### config.mk
export PLATFORM = ihp-sg13g2
export DESIGN_NAME = multicycle_alu
export DESIGN_NICKNAME = d
export VERILOG_FILES = /design/src/rtl/multicycle_alu.sv
export SDC_FILE = /design/constraint.sdc
export NUM_CORES = 1
export LEC_CHECK = 0
export ABC_CLOCK_PERIOD_IN_PS = 2500
export BUFFER_PORTS_ARGS = -buffer_cell sg13g2_buf_1
export CAP_MARGIN = 25
export CORE_MARGIN = 24
export CORE_UTILIZATION = 56
export CTS_CLUSTER_SIZE = 5
export DETAILED_ROUTE_END_ITERATION = 12
export GPL_ROUTABILITY_DRIVEN = 0
export PLACE_DENSITY = 0.77
export SYNTH_ARGS = -nofsm -noshare
export SYNTH_HDL_FRONTEND = slang
export SYNTH_SLANG_ARGS = --single-unit
### constraint.sdc
create_clock -name clk -period 2.5 [get_ports clk]
set_clock_uncertainty 0.2 [all_clocks]
set_input_delay 0 -clock clk [delete_from_list [all_inputs] [get_ports clk]]
set_output_delay 0 -clock clk [all_outputs]
set_load 0.01 [all_outputs]
### src/rtl/multicycle_alu.sv
// Multicycle ALU: single-cycle add/sub/and/or/sltu/slt, iterative
// one-bit-per-cycle sll/srl. Handshake is start -> done pulse. busy is high
// while a shift is in progress.
module multicycle_alu #(
  parameter int DATA_WIDTH = 32
) (
  input  logic                  clk,
  input  logic                  rst,
  input  logic                  start,
  input  logic [2:0]            aluControl,
  input  logic [DATA_WIDTH-1:0] srcA,
  input  logic [DATA_WIDTH-1:0] srcB,
  output logic                  busy,
  output logic                  done,
  output logic [DATA_WIDTH-1:0] aluResult,
  output logic                  zero
);

  typedef enum logic [1:0] {
    IDLE  = 2'd0,
    SHIFT = 2'd1,
    DONE  = 2'd2
  } state_t;

  // Same encoding as the ALU decoder.
  typedef enum logic [2:0] {
    OP_ADD  = 3'b000,
    OP_SUB  = 3'b001,
    OP_AND  = 3'b010,
    OP_OR   = 3'b011,
    OP_SLTU = 3'b100,
    OP_SLT  = 3'b101,
    OP_SLL  = 3'b110,
    OP_SRL  = 3'b111
  } op_t;

  state_t                  state;
  state_t                  next_state;
  op_t                     op;
  logic [4:0]              shamt;
  logic [4:0]              count;
  logic                    shift_left;
  logic [DATA_WIDTH-1:0]   acc;
  logic [DATA_WIDTH-1:0]   comb_result;
  logic                    accept;
  logic                    is_shift;
  logic                    start_shift;

  assign op          = op_t'(aluControl);
  // Only the low five bits of srcB matter for shifts; the rest are ignored.
  assign shamt       = srcB[4:0];
  // A new request is taken in IDLE and in DONE (back-to-back), never mid-shift.
  assign accept      = start && (state != SHIFT);
  assign is_shift    = (op == OP_SLL) || (op == OP_SRL);
  assign start_shift = accept && is_shift && (shamt != 5'd0);

  // Single-cycle result for every op; a shift by zero passes srcA through.
  always_comb begin
    // NOTE: every always_comb output gets a default first so no path can
    // leave it unassigned and infer a latch.
    comb_result = '0;
    unique case (op)
      OP_ADD:  comb_result = srcA + srcB;
      OP_SUB:  comb_result = srcA - srcB;
      OP_AND:  comb_result = srcA & srcB;
      OP_OR:   comb_result = srcA | srcB;
      OP_SLTU: comb_result = {{(DATA_WIDTH-1){1'b0}}, (srcA < srcB)};
      OP_SLT:  comb_result = {{(DATA_WIDTH-1){1'b0}}, ($signed(srcA) < $signed(srcB))};
      OP_SLL:  comb_result = srcA;
      OP_SRL:  comb_result = srcA;
      default: comb_result = '0;
    endcase
  end

  // Next-state logic: DONE behaves like IDLE for accepting a new request.
  always_comb begin
    next_state = state;
    unique case (state)
      IDLE, DONE: begin
        if (accept) next_state = start_shift ? SHIFT : DONE;
        else        next_state = IDLE;
      end
      SHIFT: begin
        // count holds the shifts still to do, including the one this cycle.
        if (count == 5'd1) next_state = DONE;
      end
      default: next_state = IDLE;
    endcase
  end

  // State register; reset takes effect immediately, independent of the clock.
  always_ff @(posedge clk or posedge rst) begin
    // NOTE: sequential state uses non-blocking assignments so every register
    // samples pre-edge values regardless of statement order.
    if (rst) state <= IDLE;
    else     state <= next_state;
  end

  // Datapath: load result or shift seed on accept, one bit per SHIFT cycle.
  always_ff @(posedge clk or posedge rst) begin
    if (rst) begin
      acc        <= '0;
      count      <= 5'd0;
      shift_left <= 1'b0;
    end else if (state == SHIFT) begin
      acc   <= shift_left ? (acc << 1) : (acc >> 1);
      count <= count - 5'd1;
    end else if (accept) begin
      acc <= comb_result;
      if (start_shift) begin
        count      <= shamt;
        shift_left <= (op == OP_SLL);
      end
    end
  end

  assign busy      = (state == SHIFT);
  assign done      = (state == DONE);
  assign aluResult = acc;
  assign zero      = (acc == '0);

endmodule

==> metrics.md, run 1 <==
| Metric | Value |
|---|---|
| Combinational Power Share | `0.434` |
| Peak supply drop | `3.59 mV` |
| WHS Path Cells | `4` |
| Max Clk Rate | `434 MHz` |
| Synthesized flop and latch total | `40` |
| Syn_nets | `1196` |
| Fin crit period | `2.30 ns` |
| Largest net degree at the start of global routing | `9` |
| Core area | `21500 sq um` |
| CP Max Fanout | `7` |
| Max-fanout violation count | `0` |
| Reg-to-Reg Start | `state[0]` |
| Netlist cell types | `37` |
| First-pass GRT wire length | `50700 um` |
| Antenna violations before repair | `0` |
| Post-route ant nets | `0` |
| Switching Share | `0.356` |
| Period utilization | `0.922` |
| Clock power frac | `0.136` |
| Drt pass-1 iters | `5` |
| Sw power | `1.11 mW` |
| Post-synth top cells | `166 x o21ai_1, 106 x nor2_1, 105 x a21oi_1, 95 x nand2_1, 88 x buf_1` |
| Required time worst endpoint | `2.33 ns` |
| Element type at the critical path end | `flop` |
| Number of I/O port buffers | `104` |
| Die Width | `198 um` |
| IO Pins | `105` |
| Post-DR vias/cell | `6.59` |
| Setup_tns | `0 ns` |
| Static Leak | `535 nW` |
| HPWL after DPL | `26900 um` |
| CTS Root Cell | `buf_8` |
| Slew margin rel. | `0.803` |
| Worst R2R Path Depth | `7` |
| Startpoint types | `primary input` |
| Hold Fails Final Rpt | `0` |
| CTS tree | `done` |
| DRT Wirelength | `32700 um` |
| DRC | `0` |
| Vias | `8380` |
| Max_cap viols | `0` |
| Finished Cell Area | `13700 sq um` |
| Worst-Margin Slew | `0.493 ns` |
| Row count | `38` |
| Die area | `39100 sq um` |
| Worst-path clk slew | `0.03 ns` |
| Routed WL per cell | `25.7 um` |
| Yosys top cell by area | `dfrbpq_1` |
| Register area share after synthesis | `0.156` |
| Worst R2R End | `state[1]` |
| Proportion of layout cells with a drive suffix above 1 | `0.0338` |
| Largest cells by area after synthesis | `dfrbpq_1 16%, o21ai_1 12%, a21oi_1 7.6%` |
| Vias in the first global route | `7920` |
| # clock sinks | `40` |
| Die Span Y | `198 um` |
| P per Cell Area | `229 nW/um^2` |
| ANT cells | `0` |
| Syn Inst Count | `1126` |
| Cts bufs inserted | `9` |
| Final nets | `1344` |
| Area of the mapped netlist | `12600 sq um` |
| WP data arrival | `2.14 ns` |
| Worst-Skew Late Latency | `0.17 ns` |
| # Taps | `0` |
| Sequential share of power | `0.430` |
| Clk buf depth | `2` |
| Yosys top cell area share | `0.156` |
| Total Routing Usage GR | `0.109` |
| Number of H-tree levels | `3` |
| Synth Flop Type | `dfrbpq_1` |
| Hold_sp | `srcB[2]` |
| Hold Path Sink | `count[2]` |
| Setup violations, final | `0` |
| Initial Utilization | `0.584` |
| Synthesized area per cell | `11.2 sq um` |
| Top-count cell post-synth | `o21ai_1` |
| DR iter-0 viols | `615` |
| CP Class | `in -> reg` |
| Slew Viols, Final | `0` |
| Placed inst area | `13200 sq um` |
| Warnings from Yosys | `1` |
| Int Power | `2.02 mW` |
| Hold Path Class | `in -> reg` |
| Final Util | `0.636` |
| Fill cells | `1272` |
| Flop2flop setup slack | `0.83 ns` |
| Area Growth Syn to Fin | `8.90%` |
| Overflow after GRT | `0` |
| RSZ-0062 raised after global routing | `no` |
| Status | `finished clean` |
## logic make-up (layout without fill, tap and decap cells)
group	count (synthesis)	in the layout	share of synthesized area
flip-flops	40	40	0.156
buffers and inverters	171	317	0.109
AND/OR/NAND/NOR	439	439	0.302
AO/OA/AOI/OAI	376	376	0.305
XOR/XNOR	61	61	0.0705
multiplexers	39	39	0.0563
## critical path: stages
cell     delay, ns
buf_1         0.12
xor2_1        0.23
nand4_1       0.15
buf_2         0.12
nor2_2        0.07
a21oi_1       0.11
a21o_1        0.18
o21ai_1       0.15
a21oi_2       0.09
buf_1         0.12
a21oi_1       0.11
nand2_2       0.11
a21o_1        0.14
o21ai_1       0.05
mux2_1        0.18
and2_1        0.07
nor4_1        0.13
## sequential cells by signal (all words and copies together), names as in the netlist
name        flops
aluResult      32
count           5
state           2
shift_left      1
## worst max path at each step
stage / start / endpoint / slack [ns] / depth (start not counted)
floorplan: srcB[3] / aluResult[19] / 0.21 / 17
global placement: srcB[1] / aluResult[30] / 0.09 / 16
detailed placement: srcA[10] / aluResult[18] / 0.04 / 16
CTS: srcB[3] / aluResult[0] / 0.06 / 16
global route: srcA[10] / aluResult[19] / 0.02 / 16
finish: srcA[10] / aluResult[18] / 0.20 / 17
## through the flow
step	cells	hold WS [ns]	power (mW)	worst slack, ns
floorplan	1126	-0.0601	2.26	0.209
global placement	1249	0.0730	2.64	0.0888
detailed placement	1249	0.0771	2.67	0.0357
CTS	1265	0.00336	3.11	0.0618
global route	1272	0.0326	3.32	0.0198
finish	1272	0.00913	3.13	0.196
## per-layer routing
layer / wire, um / GRT usage / vias to the layer above / part of all wire
Metal1: - / - / 4264 / -
Metal2: 16000 / 0.271 / 3773 / 0.49
Metal3: 14700 / 0.169 / 334 / 0.45
Metal4: 1810 / 0.00498 / 9 / 0.056
Metal5: 70 / 0 / - / 0.0021
## final cells by class
type / instances / area, sq um / share of cell area
Clock buffer: 9 / 212 / 0.0155
Timing Repair Buffer: 259 / 1980 / 0.145
Sequential cell: 40 / 1960 / 0.143
Multi-Input combinational cell: 915 / 9260 / 0.677
Inverter: 49 / 269 / 0.0196
## power groups by stage
stage,Sequential (mW),Clock [mW],Combinational (mW)
after floorplan,1.32,0,0.939
after global placement,1.35,0,1.30
after detailed placement,1.35,0,1.32
after CTS,1.34,0.430,1.33
after global routing,1.37,0.453,1.49
final,1.35,0.426,1.36
## layout by cell type, fill, tap and decap left out, drive strengths merged, types with 6 or more instances in the layout
| master | count |
|---|---|
| nand2b | 39 |
| xnor2 | 38 |
| nor4 | 20 |
| a21oi | 109 |
| nand3b | 6 |
| or2 | 16 |
| o21ai | 166 |
| dlygate4sd3 | 6 |
| and2 | 16 |
| xor2 | 23 |
| nor3 | 37 |
| a21o | 32 |
| a22oi | 24 |
| inv | 49 |
| mux2 | 39 |
| and3 | 7 |
| nor2 | 107 |
| nor2b | 41 |
| nand2 | 96 |
| nand3 | 34 |
| dfrbpq | 40 |
| nand4 | 16 |
| a221oi | 45 |
| buf | 261 |
## timing repair
item | CTS | global route
setup buffers | 0 | 7
hold buffers | 7 | 0
gates resized for setup | 0 | 19
endpoints found under the setup margin | 0 | 6
hold endpoints to repair | 8 | 0
Note: power is estimated with default switching activity, not from simulation.
==> run 2, diff against run 1 <==
--- a/config.mk
+++ b/config.mk
@@ -8,6 +8,7 @@
 export ABC_CLOCK_PERIOD_IN_PS = 2500
 export BUFFER_PORTS_ARGS = -buffer_cell sg13g2_buf_1
 export CAP_MARGIN = 25
+export CORE_ASPECT_RATIO = 0.75
 export CORE_MARGIN = 24
 export CORE_UTILIZATION = 56
 export CTS_CLUSTER_SIZE = 5
==> metrics.md, run 2 (synthesis results as in run 1) <==
| Metric | Value |
|---|---|
| DRC | `0 (unchanged)` |
| DRT Wirelength | `33900 um (+3.8%)` |
| Placed Instances | `1268 (+1.5%)` |
| Final nets | `1359 (+1.1%)` |
| Worst R2R End | `aluResult[2]` |
| Crit path capture | `aluResult[19]` |
| Startpoint types | `primary input` |
| Row count | `33 (-13%)` |
| Reg-to-Reg Start | `state[0]` |
| First-pass GRT wire length | `53800 um (+6.1%)` |
| Sequential share of power | `0.428 (-0.002)` |
| CP startpoint | `srcB[10]` |
| Largest net degree at the start of global routing | `9 (unchanged)` |
| Post-DR vias/cell | `6.62 (+0.47%)` |
| P per Cell Area | `229 nW/um^2 (about the same)` |
| Period utilization | `0.922 (about the same)` |
| Hold Fails Final Rpt | `1 (+1)` |
| DR iter-0 viols | `708 (+15%)` |
| Number of H-tree levels | `3 (unchanged)` |
| CTS Root Cell | `buf_8` |
| Pre-CTS setup slack | `0.0170 ns (-0.0187 ns)` |
| Clk buf depth | `2 (unchanged)` |
| Vias in the first global route | `8447 (+6.7%)` |
| Routed WL per cell | `26.3 um (+2.6%)` |
| Die area | `39300 sq um (+0.38%)` |
| Total chip power | `3.15 mW (+0.56%)` |
| Peak supply drop | `12.3 mV (+240%)` |
| Slew margin rel. | `0.807 (+0.00395)` |
| Status | `finished, violations left` |
| Initial Utilization | `0.583 (-0.00118)` |
| IO Pins | `105 (unchanged)` |
| Cts bufs inserted | `9 (unchanged)` |
| Proportion of layout cells with a drive suffix above 1 | `0.0264 (-0.00739)` |
| Max Clk Rate | `434 MHz (about the same)` |
| Die Width | `221 um (+12%)` |
| Most frequent cells in the layout | `260 x buf_1, 166 x o21ai_1, 106 x nor2_1, 105 x a21oi_1, 95 x nand2_1` |
| Switching Share | `0.358 (+0.00264)` |
| Die Span Y | `178 um (-10%)` |
| Final WS setup | `0.195 ns (-0.0000790 ns)` |
| Element type at the critical path end | `flop` |
| Post-route ant nets | `0 (unchanged)` |
| RSZ-0062 raised after global routing | `yes` |
| Drt pass-1 iters | `5 (unchanged)` |
| Combinational Power Share | `0.435 (about the same)` |
| Total Routing Usage GR | `0.114 (+0.00597)` |
| # Taps | `0 (unchanged)` |
| Slew Viols, Final | `0 (unchanged)` |
| Setup violations, final | `0 (unchanged)` |
| Flop2flop setup slack | `0.83 ns (about the same)` |
| Largest register FFs | `32 (unchanged)` |
| Max_cap viols | `0 (unchanged)` |
| CTS tree | `done` |
| Clock power frac | `0.137 (about the same)` |
| Placed inst area | `13400 sq um (+1.2%)` |
| Hold_sp | `srcB[3]` |
| Vias | `8519 (+1.7%)` |
| Int Power | `2.02 mW (+0.15%)` |
| Commonest non-fill, non-tap cell in the layout | `buf_1` |
| Fin cells | `1287 (+1.2%)` |
| ANT cells | `0 (unchanged)` |
| Static Leak | `536 nW (about the same)` |
| Hold Path Class | `in -> reg` |
| Area Growth Syn to Fin | `9.59%` |
| Sw power | `1.13 mW (+1.3%)` |
| Worst-Margin Slew | `0.483 ns (-0.00989 ns)` |
| Worst-path clk slew | `0.03 ns (about the same)` |
| Min Hold Slack | `-0.0214 ns (-0.0306 ns)` |
| Failing checks | `hold timing` |
| # clock sinks | `40 (unchanged)` |
| CP Max Fanout | `8 (+1)` |
| Required time worst endpoint | `2.35 ns (+0.02 ns)` |
| WP data arrival | `2.15 ns (about the same)` |
| Finished Cell Area | `13800 sq um (+0.64%)` |
| Number of I/O port buffers | `104 (unchanged)` |
| HPWL after DPL | `27800 um (+3.5%)` |
| CP Class | `in -> reg` |
| Max-fanout violation count | `0 (unchanged)` |
| Worst-Skew Late Latency | `0.17 ns (about the same)` |
| Antenna violations before repair | `0 (unchanged)` |
| Fin crit period | `2.30 ns (+0.0000790 ns)` |
| Worst R2R Path Depth | `8 (+1)` |
| Overflow after GRT | `0 (unchanged)` |
| Core area | `21600 sq um (+0.20%)` |
-- run 2: cell count changes in the layout (fill, tap and decap cells not counted), sizes merged --
cell / change
buf: +15
dlygate4sd2: -1
dlygate4sd3: +1
-- run 2: how the worst min path moves through the flow --
stage,endpoint,slack (ns),depth (start not counted)
CTS,count[3],0.007,4
finish,count[3],-0.02,4
global route,count[3],0.008,4
detailed placement,count[4],0.08,1
global placement,count[4],0.08,1
floorplan,aluResult[0],-0.06,3
-- run 2: area by class of cell --
class	instances	area (sq um)
multi-input cells	915	9250
fillers	1269	7790
repair buffers	274	2080
flip-flops and latches	40	1960
inverters	49	269
clock buffers	9	212
-- run 2: timing repair --
item	in CTS	in global routing
setup buffers	0	3
resized for setup	0	4
setup endpoints to repair	0	3
hold buffers	7	0
endpoints found under the hold margin	8	0
-- run 2: metal layers --
metal,wire (um),GRT usage,vias up
Metal3,15900,0.192,339
Metal2,15900,0.274,3876
Metal4,1940,0,9
Metal1,-,-,4295
Metal5,88,0,-
-- run 2: power groups by stage --
stage / clock (mW) / combinational, mW / sequential (mW)
CTS: 0.433 / 1.35 / 1.34
finish: 0.432 / 1.37 / 1.35
global route: 0.455 / 1.51 / 1.37
global placement: 0 / 1.31 / 1.34
floorplan: 0 / 0.939 / 1.32
detailed placement: 0 / 1.34 / 1.35
-- run 2: metrics by stage --
stage | utilization | TNS, ns
floorplan | - | 0
global placement | 0.622 | 0
detailed placement | 0.622 | 0
CTS | 0.637 | 0
global route | 0.639 | -0.00797
finish | 0.639 | 0
-- run 2: critical path: stages --
cell and delay, ns:
buf_1 0.14, xor2_1 0.18, nand4_1 0.23, nor2_2 0.11, a21oi_1 0.14, a21o_1 0.19, o21ai_1 0.15, a21oi_2 0.12
a221oi_1 0.15, nand2b_2 0.14, mux2_1 0.16, a221oi_1 0.15, a21oi_1 0.06, a221oi_1 0.17, nor3_2 0.06
